$ cat config.mk
export PLATFORM = asap7
export DESIGN_NAME = gray_arbiter
export DESIGN_NICKNAME = d
export VERILOG_FILES = /design/src/rtl/gray_arbiter.sv
export SDC_FILE = /design/constraint.sdc
export NUM_CORES = 1
export LEC_CHECK = 0
export BUFFER_PORTS_ARGS = -buffer_cell BUFx2_ASAP7_75t_R
export CAP_MARGIN = 10
export CORE_UTILIZATION = 53
export CORNER = BC
export DETAILED_ROUTE_END_ITERATION = 10
export PLACE_DENSITY = 0.79
export SETUP_SLACK_MARGIN = 5.0
export SYNTH_ARGS = -nofsm -noshare
export SYNTH_HDL_FRONTEND = slang
export SYNTH_SLANG_ARGS = --single-unit
$ cat constraint.sdc
# times in ps, capacitances in fF
create_clock -name Clk -period 165 [get_ports Clk]
set_input_delay 41.25 -clock Clk [delete_from_list [all_inputs] [get_ports Clk]]
set_output_delay 41.25 -clock Clk [all_outputs]
set_load 0.5 [all_outputs]
$ cat src/rtl/gray_arbiter.sv
// gray_arbiter: round-robin front end for a shared 3-bit Gray step counter.
// Two requesters compete for the counter. The winner's step count is latched
// at grant, the counter is cleared, then enabled for exactly that many cycles.
// The final Gray value and overflow flag are captured once the counter settles.
// Every output comes straight from a register, so all outputs are Moore.
module gray_arbiter #(
    parameter int LEN_W = 4
) (
    input  logic             Clk,
    input  logic             Reset,
    input  logic [1:0]       Req,
    input  logic [LEN_W-1:0] Len0,
    input  logic [LEN_W-1:0] Len1,
    output logic [1:0]       Gnt,
    output logic             Busy,
    output logic             Done,
    output logic [2:0]       Result,
    output logic             Result_Ovf,
    output logic             Cnt_Reset,
    output logic             Cnt_En,
    input  logic [2:0]       Cnt_Value,
    input  logic             Cnt_Overflow
);

    typedef enum logic [2:0] {
        IDLE   = 3'd0,
        CLEAR  = 3'd1,
        RUN    = 3'd2,
        SETTLE = 3'd3,
        DONE   = 3'd4
    } state_t;

    state_t           state;
    logic [LEN_W-1:0] rem;
    logic             last;
    logic             winner;

    // Arbitration: a lone request wins outright; on a tie the requester
    // that was not served last wins.
    always_comb begin
        winner = Req[1];
        if (Req == 2'b11) begin
            winner = ~last;
        end
    end

    // Control FSM; every output is a flop updated on the transition that
    // enters the state it decodes.
    always_ff @(posedge Clk or negedge Reset) begin
        if (!Reset) begin
            state      <= IDLE;
            Gnt        <= 2'b00;
            Busy       <= 1'b0;
            Done       <= 1'b0;
            Cnt_Reset  <= 1'b0;
            Cnt_En     <= 1'b0;
            Result     <= 3'b000;
            Result_Ovf <= 1'b0;
            last       <= 1'b1;
            rem        <= '0;
        end else begin
            case (state)
                IDLE: begin
                    if (Req != 2'b00) begin
                        Gnt       <= winner ? 2'b10 : 2'b01;
                        rem       <= winner ? Len1 : Len0;
                        Busy      <= 1'b1;
                        Cnt_Reset <= 1'b1;
                        state     <= CLEAR;
                    end
                end
                CLEAR: begin
                    // The counter clears at this edge; a zero-length request
                    // skips RUN so the enable never pulses.
                    Cnt_Reset <= 1'b0;
                    if (rem != '0) begin
                        Cnt_En <= 1'b1;
                        state  <= RUN;
                    end else begin
                        state  <= SETTLE;
                    end
                end
                RUN: begin
                    rem <= rem - LEN_W'(1);
                    if (rem == LEN_W'(1)) begin
                        Cnt_En <= 1'b0;
                        state  <= SETTLE;
                    end
                end
                SETTLE: begin
                    // The last enabled step has landed; capture it.
                    Result     <= Cnt_Value;
                    Result_Ovf <= Cnt_Overflow;
                    Done       <= 1'b1;
                    state      <= DONE;
                end
                DONE: begin
                    last  <= Gnt[1];
                    Gnt   <= 2'b00;
                    Done  <= 1'b0;
                    Busy  <= 1'b0;
                    state <= IDLE;
                end
                default: begin
                    Gnt       <= 2'b00;
                    Busy      <= 1'b0;
                    Done      <= 1'b0;
                    Cnt_Reset <= 1'b0;
                    Cnt_En    <= 1'b0;
                    state     <= IDLE;
                end
            endcase
        end
    end

endmodule
$ cat asap7_excerpts/config.mk
# From asap7/config.mk (excerpt)
# The design's config.mk overrides what is set with ?=.
export DONT_USE_CELLS          = *x1p*_ASAP7* *xp*_ASAP7*
export DONT_USE_CELLS          += SDF* ICG*
export MIN_ROUTING_LAYER       ?= M2
export MIN_CLK_ROUTING_LAYER   ?= M4
export MAX_ROUTING_LAYER       ?= M7
$ cat asap7_excerpts/tech.lef
# From asap7/lef/asap7_tech_1x_201209.lef (excerpt)
LAYER M2
  TYPE ROUTING ;
  DIRECTION HORIZONTAL ;
  WIDTH 0.018 ;
  PITCH 0.045 0.036 ;
END M2
LAYER M3
  TYPE ROUTING ;
  DIRECTION VERTICAL ;
  PITCH 0.036 ;
  WIDTH 0.018 ;
END M3
LAYER M4
  TYPE ROUTING ;
  DIRECTION HORIZONTAL ;
  PITCH 0.048 ;
  WIDTH 0.024 ;
END M4
LAYER M5
  TYPE ROUTING ;
  DIRECTION VERTICAL ;
  PITCH 0.048 ;
  WIDTH 0.024 ;
END M5
LAYER M6
  TYPE ROUTING ;
  DIRECTION HORIZONTAL ;
  PITCH 0.064 ;
  WIDTH 0.032 ;
END M6
LAYER M7
  TYPE ROUTING ;
  DIRECTION VERTICAL ;
  PITCH 0.064 ;
  WIDTH 0.032 ;
  TYPE ROUTING ;
  DIRECTION VERTICAL ;
END M7
# From asap7/lef/asap7sc7p5t_28_R_1x_220121a.lef (excerpt)
SITE asap7sc7p5t
  CLASS CORE ;
  SIZE 0.054 BY 0.270 ;
END asap7sc7p5t
$ cat asap7_excerpts/setRC.tcl
# From asap7/setRC.tcl (excerpt)
# Resistance in kohm and capacitance in fF, per um of wire. Final timing uses extracted values instead.
set_layer_rc -layer M2 -resistance 4.62311E-02 -capacitance 1.84542E-01
set_layer_rc -layer M3 -resistance 3.63251E-02 -capacitance 1.53955E-01
set_layer_rc -layer M4 -resistance 2.03083E-02 -capacitance 1.89434E-01
set_layer_rc -layer M5 -resistance 1.93005E-02 -capacitance 1.71593E-01
set_layer_rc -layer M6 -resistance 1.18619E-02 -capacitance 1.76146E-01
set_layer_rc -layer M7 -resistance 1.25311E-02 -capacitance 1.47030E-01
set_wire_rc -signal -resistance 3.23151E-02 -capacitance 1.73323E-01
set_wire_rc -clock -resistance 5.13971E-02 -capacitance 1.44549E-01
$ cat asap7_excerpts/cells.lib
/* Excerpt of the cell library that the flow read, with its values unchanged. Cells: for some kinds
   of gate, the type with the most total area after synthesis. Some cells of the worst setup path
   after layout are included. Delay tables are given for some arcs of that path, cut to the rows and
   columns near its slews and loads. Units and nominal conditions, the same in each file, are given
   once. Other cells, attributes and tables are omitted. */
/* asap7/lib/NLDM/asap7sc7p5t_AO_RVT_FF_nldm_211120.lib.gz */
library (asap7sc7p5t_AO_RVT_FF_nldm_211120) {
  delay_model : table_lookup;
  capacitive_load_unit (1,ff);
  leakage_power_unit : "1pW";
  time_unit : "1ps";
  voltage_unit : "1V";
  nom_temperature : 0;
  nom_voltage : 0.77;
  operating_conditions (PVT_0P77V_0C) {
    process : 1;
    temperature : 0;
    voltage : 0.77;
  }
  lu_table_template (delay_template_7x7_x1) {
    variable_1 : input_net_transition;
    variable_2 : total_output_net_capacitance;
  }
  cell (AO21x1_ASAP7_75t_R) {
    area : 0.08748;
    leakage_power () {
      value : 82.0151;
    }
    pin (Y) {
      direction : output;
      function : "(A1 * A2) + (B)";
      timing () {
        related_pin : "A2";
        timing_sense : positive_unate;
        timing_type : combinational;
        cell_rise (delay_template_7x7_x1) {
          index_1 ("10, 20");
          index_2 ("0.72, 1.44");
          values ( \
            "13.773, 16.0403", \
            "15.9433, 18.2661" \
          );
        }
      }
    }
    pin (A1) {
      direction : input;
      capacitance : 0.620008;
    }
    pin (A2) {
      direction : input;
      capacitance : 0.634173;
    }
    pin (B) {
      direction : input;
      capacitance : 0.634463;
    }
  }
}
/* asap7/lib/NLDM/asap7sc7p5t_INVBUF_RVT_FF_nldm_220122.lib.gz */
library (asap7sc7p5t_INVBUF_RVT_FF_nldm_211120) {
  lu_table_template (delay_template_7x7_x1) {
    variable_1 : input_net_transition;
    variable_2 : total_output_net_capacitance;
  }
  cell (BUFx3_ASAP7_75t_R) {
    area : 0.08748;
    pin (Y) {
      direction : output;
      function : "A";
      timing () {
        related_pin : "A";
        timing_sense : positive_unate;
        timing_type : combinational;
        cell_rise (delay_template_7x7_x1) {
          index_1 ("20, 40");
          index_2 ("2.88, 5.76, 11.52");
          values ( \
            "17.495, 20.3944, 25.6585", \
            "21.1285, 24.0605, 29.4169" \
          );
        }
      }
    }
    pin (A) {
      direction : input;
      capacitance : 0.693513;
    }
  }
  cell (INVx1_ASAP7_75t_R) {
    area : 0.04374;
    leakage_power () {
      value : 32.6162;
    }
    pin (Y) {
      direction : output;
      function : "!A";
    }
    pin (A) {
      direction : input;
      capacitance : 0.683716;
    }
  }
  cell (INVx2_ASAP7_75t_R) {
    area : 0.05832;
    pin (Y) {
      direction : output;
      function : "!A";
      timing () {
        related_pin : "A";
        timing_sense : negative_unate;
        timing_type : combinational;
        cell_rise (delay_template_7x7_x1) {
          index_1 ("10, 20");
          index_2 ("1.44, 2.88, 5.76");
          values ( \
            "6.27745, 8.52927, 12.3304", \
            "8.25895, 11.2629, 15.8389" \
          );
        }
        cell_fall (delay_template_7x7_x1) {
          index_1 ("5, 10, 20, 40");
          index_2 ("1.44, 2.88, 5.76");
          values ( \
            "4.47426, 6.20442, 9.5891", \
            "5.5889, 7.70026, 11.1566", \
            "7.02784, 9.84565, 14.151", \
            "8.81972, 12.6278, 18.3764" \
          );
        }
      }
    }
    pin (A) {
      direction : input;
      capacitance : 1.32045;
    }
  }
}
/* asap7/lib/NLDM/asap7sc7p5t_OA_RVT_FF_nldm_211120.lib.gz */
library (asap7sc7p5t_OA_RVT_FF_nldm_211120) {
  cell (OA21x2_ASAP7_75t_R) {
    area : 0.10206;
    leakage_power () {
      value : 118.393;
    }
    pin (Y) {
      direction : output;
      function : "(A1 * B) + (A2 * B)";
    }
    pin (A1) {
      direction : input;
      capacitance : 0.618357;
    }
    pin (A2) {
      direction : input;
      capacitance : 0.64849;
    }
    pin (B) {
      direction : input;
      capacitance : 0.636321;
    }
  }
}
/* asap7/lib/NLDM/asap7sc7p5t_SIMPLE_RVT_FF_nldm_211120.lib.gz */
library (asap7sc7p5t_SIMPLE_RVT_FF_nldm_250407) {
  lu_table_template (delay_template_7x7) {
    variable_1 : input_net_transition;
    variable_2 : total_output_net_capacitance;
  }
  cell (OR3x2_ASAP7_75t_R) {
    area : 0.10206;
    pin (Y) {
      direction : output;
      function : "(A) + (B) + (C)";
      timing () {
        related_pin : "B";
        timing_sense : positive_unate;
        timing_type : combinational;
        cell_fall (delay_template_7x7) {
          index_1 ("10, 20");
          index_2 ("2.88, 5.76, 11.52");
          values ( \
            "27.8852, 32.607, 40.5387", \
            "30.1221, 34.8466, 42.7785" \
          );
        }
      }
    }
    pin (A) {
      direction : input;
      capacitance : 0.654571;
    }
    pin (B) {
      direction : input;
      capacitance : 0.613134;
    }
    pin (C) {
      direction : input;
      capacitance : 0.643408;
    }
  }
}
/* asap7/lib/NLDM/asap7sc7p5t_SEQ_RVT_FF_nldm_220123.lib */
library (asap7sc7p5t_SEQ_RVT_FF_nldm_220123) {
  lu_table_template (delay_template_7x7) {
    variable_1 : input_net_transition;
    variable_2 : total_output_net_capacitance;
  }
  cell (DFFASRHQNx1_ASAP7_75t_R) {
    area : 0.37908;
    leakage_power () {
      value : 190.671;
    }
    pin (QN) {
      direction : output;
      function : "IQN";
      timing () {
        related_pin : "CLK";
        timing_sense : non_unate;
        timing_type : rising_edge;
        cell_rise (delay_template_7x7) {
          index_1 ("10, 20, 40, 80");
          index_2 ("2.88, 5.76");
          values ( \
            "47.8334, 57.5094", \
            "50.5411, 60.2201", \
            "54.4694, 64.1477", \
            "59.6159, 69.2883" \
          );
        }
      }
    }
    pin (CLK) {
      direction : input;
      capacitance : 0.503152;
    }
    pin (D) {
      direction : input;
      capacitance : 0.623429;
    }
    pin (RESETN) {
      direction : input;
      capacitance : 0.802909;
    }
    pin (SETN) {
      direction : input;
      capacitance : 1.16446;
    }
    ff (IQN,IQNN) {
      clear : "!SETN";
      clocked_on : "CLK";
      next_state : "!D";
      preset : "!RESETN";
    }
  }
}
; ---- Yosys cells after proc, flatten, opt, wreduce, memory -nomap -nowiden
; Cells that the tools add are included.
[word_totals]
ff_bits = 18
output_inout_bits = 10
[op_classes]
eq_ne = 9
bitwise_logic = 4
addsub = 1
n_mux = 18
n_reduce_logical = 13
[op_table]
columns = operator, n
row1 = $pmux W3 S4, 1
row2 = $reduce_or A3 Y1, 4
row3 = $mux W4, 2
row4 = $pmux W4 S2, 1
row5 = $reduce_and A2 Y1, 4
row6 = $eq A3 B2 Y1 const B, 2
row7 = $mux W3, 2
row8 = $ne A2 B2 Y1 const B, 3
row9 = $pmux W1 S2, 3
row10 = $mux W1, 5
row11 = $eq A4 B1 Y1 const B, 1
row12 = $mux W2, 2
row13 = $not A1 Y1, 4
row14 = $pmux W2 S2, 1
row15 = $reduce_bool A2 Y1, 2
row16 = $reduce_bool A4 Y1, 1
row17 = $sub A4 B1 Y4 const B, 1
row18 = $eq A3 B1 Y1 const B, 1
row19 = $eq A3 B3 Y1 const B, 1
row20 = $logic_not A3 Y1, 1
row21 = $pmux W1 S3, 1
row22 = $reduce_and A3 Y1, 1
row23 = $eq A2 B2 Y1 const B, 1

; ---- Longest topological paths before layout
[logic_depth]
depth_word = 5
mapped_depth = 5
ltp_nobuf = 4

; ---- Worst setup path before layout
; No wires, ideal clock.
[synth_timing]
path_type = register to register
from = register state[2]
to = register rem[1]
path_stages_with_launch = 6
slack_ps = 17.3
synth_period_minus_slack_ps = 147.7
path_buffers = 1
t_arrival_ps = 133.0
t_required_ps = 150.3
path_cell_list = DFFASRHQNx1 > BUFx6f > NAND2x2 > AOI21x1 > AND2x4 > AO211x2
[synth_via]
elab_chain_cells = 3
word_cells_on_any_way = 6
classes_between = 2 x eq/ne / 1 x mux / 3 x reduce/logical
[synth_lines]
columns = item, line_no
row1 = "start, declared", 33  ; state_t state;
row2 = "start signal, assigned", 51  ; state <= IDLE;
row3 = "start signal, assigned", 69  ; state <= CLEAR;
row4 = "start signal, assigned", 78  ; state <= RUN;
row5 = $eq A3 B2 Y1 / $logic_not A3 Y1 (equally long branches), 62  ; case (state)
row6 = $reduce_bool A2 Y1 (no source line) / $ne A2 B2 Y1 (equally long branches), n/a
row7 = $reduce_and A2 Y1 (no source line), n/a
row8 = "end signal, assigned", 66  ; rem <= winner ? Len1 : Len0;
row9 = "end signal, assigned", 84  ; rem <= rem - LEN_W'(1);
row10 = "end, declared", 34  ; logic [LEN_W-1:0] rem;
; Parallel ways exist; a longest one is shown, timed or not.
; A chain may end at the register's enable or synchronous reset.

; ---- Final worst setup path
[layout_timing]
from = register state[2]
to = register Result_Ovf
[layout_via]
elab_chain_cells = 1
[layout_lines]
columns = item, line_no
row1 = $eq A3 B2 Y1, 62
row2 = "end signal, assigned", 93  ; Result_Ovf <= Cnt_Overflow;
row3 = "end, declared", 18  ; output logic Result_Ovf,
; No other way between the ends.

; ---- Cells and area after synthesis, for the excerpt's cell types
[synth_cell_usage]
columns = cell, n, area_um2
row1 = DFFASRHQNx1, 18, 6.823
row2 = AO21x1, 9, 0.787
row3 = INVx1, 17, 0.744
row4 = OA21x2, 6, 0.612
row5 = INVx2, 2, 0.117
row6 = BUFx3, 1, 0.087
row7 = types not in the excerpt (20), 48, 5.482
row8 = all cells, 101, 14.653

; ---- Worst setup path after layout, arc by arc
; Loads are pin plus wire capacitance. Wire resistance can move a delay away from a plain table lookup.
[layout_launch]
path_type = register to register
launch_clk_at_ps = 32.5
[layout_path_arcs]
columns = cell, arc, edge_in_out, input_wire_delay_ps, input_transition_ps, load_fF, arc_delay_ps, t_out_ps
row1 = DFFASRHQNx1, CLK->QN, rise->rise, 0.0, 21.6, 3.00, 51.2, 83.7
row2 = BUFx3, A->Y, rise->rise, 0.1, 28.4, 6.39, 22.2, 106.0
row3 = INVx2, A->Y, rise->fall, 0.7, 16.9, 2.74, 8.8, 115.5
row4 = OR3x2, B->Y, fall->fall, 0.1, 11.0, 4.06, 29.8, 145.5
row5 = INVx2, A->Y, fall->rise, 0.5, 17.7, 4.63, 13.2, 159.2
row6 = AO21x1, A2->Y, rise->rise, 0.4, 18.3, 0.90, 16.1, 175.7
[layout_path_end]
t_arrival_ps = 175.8
t_required_ps = 187.2
slack_ps = 11.4

==> flow_summary.toml <==
[route]
wl_per_cell_um = 1.40
drc = 0
dr.pass1.iters = 2
routed_wl_um = 266
viasPerCell = 5.82
drtAntennaViolNets = 0
vias = 1105
drt_iter0_drc = 19

[sta]
setup_viol = 0
min_period_over_period = 0.931
fin_crit_ps = 154
final.setup.worst_slack_ps = 11.4
maxSlewHeadroom = 0.816
tightest_slew_ps = 58.7
skew_ps = 2.36
hold_viol_final = 0
setup-tns-final_ps = 0
rsz0062_at_grt = "false"
drv_slew = 0
fmaxAchievable_mhz = 6510

[cts]
clock_latency_ps = 33
numCtsBuffers = 3
ctsHoldBuffers = 0
path_clk_slew_ps = 22
cts-htree-levels = 1
cts_tree = "done"
clock-root-buffer = "BUFx2"
max-clock-path-buffers = 2
numClockSinks = 18

[synth]
yosysSeqAreaShare = 0.466
syn_area_um2 = 14.7
synth_area_leaders = "DFFASRHQNx1, AO21x1, INVx1"
ys_warn_count = 1
ys_seq_elements = 18
yosysUniqueCellTypes = 26
ys_top_cells_by_count = "DFFASRHQNx1, INVx1, AO21x1, AND2x2, OA21x2"
yosysTopAreaCell = "DFFASRHQNx1"
synthFlopType = "DFFASRHQNx1"
syn_inst = 101
synth_top_cell_area_share = 0.466
synthMostInstantiatedCell = "DFFASRHQNx1"
async_reset_ff_frac = 1.00
synth_area_per_cell_um2 = 0.145

[floorplan]
die-area_um2 = 52.7
chipWidth_um = 7.26
num_rows = 19
core_um2 = 26.6
floorplan.initialDensity = 0.551
io_pins = 26
die_h_um = 7.26

[placement]
dp_hpwl_um = 221
gp_congestion = 0.472
pre_cts_ws_ps = 11.8
placed_area_um2 = 18.6
io_buffers = 25

[setup_path]
arrival_ps = 176
critPathKind = "reg -> reg"
worstPathMaxFanout = 8
cp-end-kind = "flop"
worst_setup_path_start_kind = "flop"
worstPathRequired_ps = 187

[finish]
utilization = 0.717
layout.nets = 169
syn_to_final_growth_pct = 30.0
multi_input_comb_area_um2 = 6.56
design_area_um2 = 19.1
seq_area_um2 = 6.82
drive_gt1_frac = 0.428
diodes = 0
fillers = 137

[outcome]
status = "complete, no violations"

[grt]
grt_pass1_vias = 1058
grt_use_total = 0.0666
grt_start_max_net_pins = 19
grt_overflow = 0
grt_pass1_wl_um = 434

[min_path]
hp-class = "in -> async"

[pwr]
p_leak_uw = 0.00874
ir_worst_vdd_mv = 24.5
power.density_mw_per_mm2 = 53000

[job]
maxCapViolations = 0
[path summary, 6_finish.rpt]
check / start / end / slack, ps / depth (start not counted)
max in group asynchronous: Reset / last / 121 / 1
max reg2reg: state[2] / Result_Ovf / 11 / 5
min in group Clk: Cnt_Value[0] / Result[0] / 18 / 2
max: state[2] / Result_Ovf / 11 / 5
min: Reset / rem[2] / 12 / 1
min reg2reg: Gnt[0] / Gnt[0] / 48 / 2
[sequential cells by signal (all words and copies together) (netlist names), 2 cells and up]
| register | count |
|---|---|
| Gnt | 2 |
| Result | 3 |
| rem | 4 |
| state | 3 |
[timing repair]
action	CTS	global route
hold endpoints to repair	0	0
resized for setup	0	1
endpoints found under the setup margin	0	1
setup buffers	0	0
[cells in the final DEF, fill, tap and decap left out]
| cell type | count |
|---|---|
| BUFx3 | 8 |
| OA21x2 | 6 |
| OAI22x1 | 1 |
| TIEHIx1 | 18 |
| XOR2x2 | 1 |
| INVx1 | 17 |
| AO21x1 | 9 |
| AO22x1 | 1 |
| OR3x2 | 1 |
| AO32x1 | 3 |
| NAND2x2 | 1 |
| OA22x2 | 1 |
| INVx2 | 2 |
| NAND2x1 | 2 |
| AO211x2 | 3 |
| BUFx2 | 28 |
| AND3x1 | 3 |
| OAI21x1 | 2 |
| OA211x2 | 5 |
| NOR2x1 | 3 |
| BUFx8 | 1 |
| AND2x4 | 1 |
| AND2x2 | 6 |
| AND4x1 | 3 |
| DFFASRHQNx1 | 18 |
| OR3x1 | 4 |
| AOI21x1 | 3 |
| OR2x2 | 1 |
[kinds of logic after synthesis]
logic type / Yosys count / synth area share
DFF: 18 / 0.466
and+or+nand+nor: 25 / 0.160
xor gates and xnor gates: 1 / 0.0109
buffers and inverters: 22 / 0.0846
other: 1 / 0.00299
AOI/OAI and AO/OA: 34 / 0.276
[cell type report]
cell class	instances	area share
Clock buffer	4	0.0207
Inverter	19	0.0451
Multi-Input combinational cell	60	0.344
Sequential cell	18	0.358
Tap cell	38	0.0581
Tie cell	18	0.0413
Timing Repair Buffer	33	0.132
[critical path: stages, from the launching register on]
cell,delay (ps)
DFFASRHQNx1,51
BUFx3,22
INVx2,9
OR3x2,30
INVx2,13
AO21x1,16
[per-stage QoR]
stage,cells,total power (uW),hold slack [ps]
6_report,190,1010,12.5
5_1_grt,190,1040,11.4
4_1_cts,190,1010,12.5
3_5_place_dp,186,911,47.8
3_3_place_gp,186,901,46.4
2_1_floorplan,118,792,15.5
[power breakdown]
| part | total [uW] | switching [uW] | internal (uW) |
|---|---|---|---|
| logic | 555 | 250 | 305 |
| registers | 353 | 71.4 | 281 |
| clock network | 102 | 49.9 | 51.8 |
| total | 1010 | 371 | 638 |
[per-layer routing]
| layer | vias up | global-route usage | wire length (um) |
|---|---|---|---|
| M2 | 564 | 0.138 | 90 |
| M6 | 0 | 0 | 0 |
| M5 | 0 | 0.0266 | 19 |
| M4 | 23 | 0.0317 | 32 |
| M3 | 90 | 0.132 | 123 |
| M1 | 428 | - | - |
| M7 | - | 0 | 0 |
(Power assumes the default switching activity.)
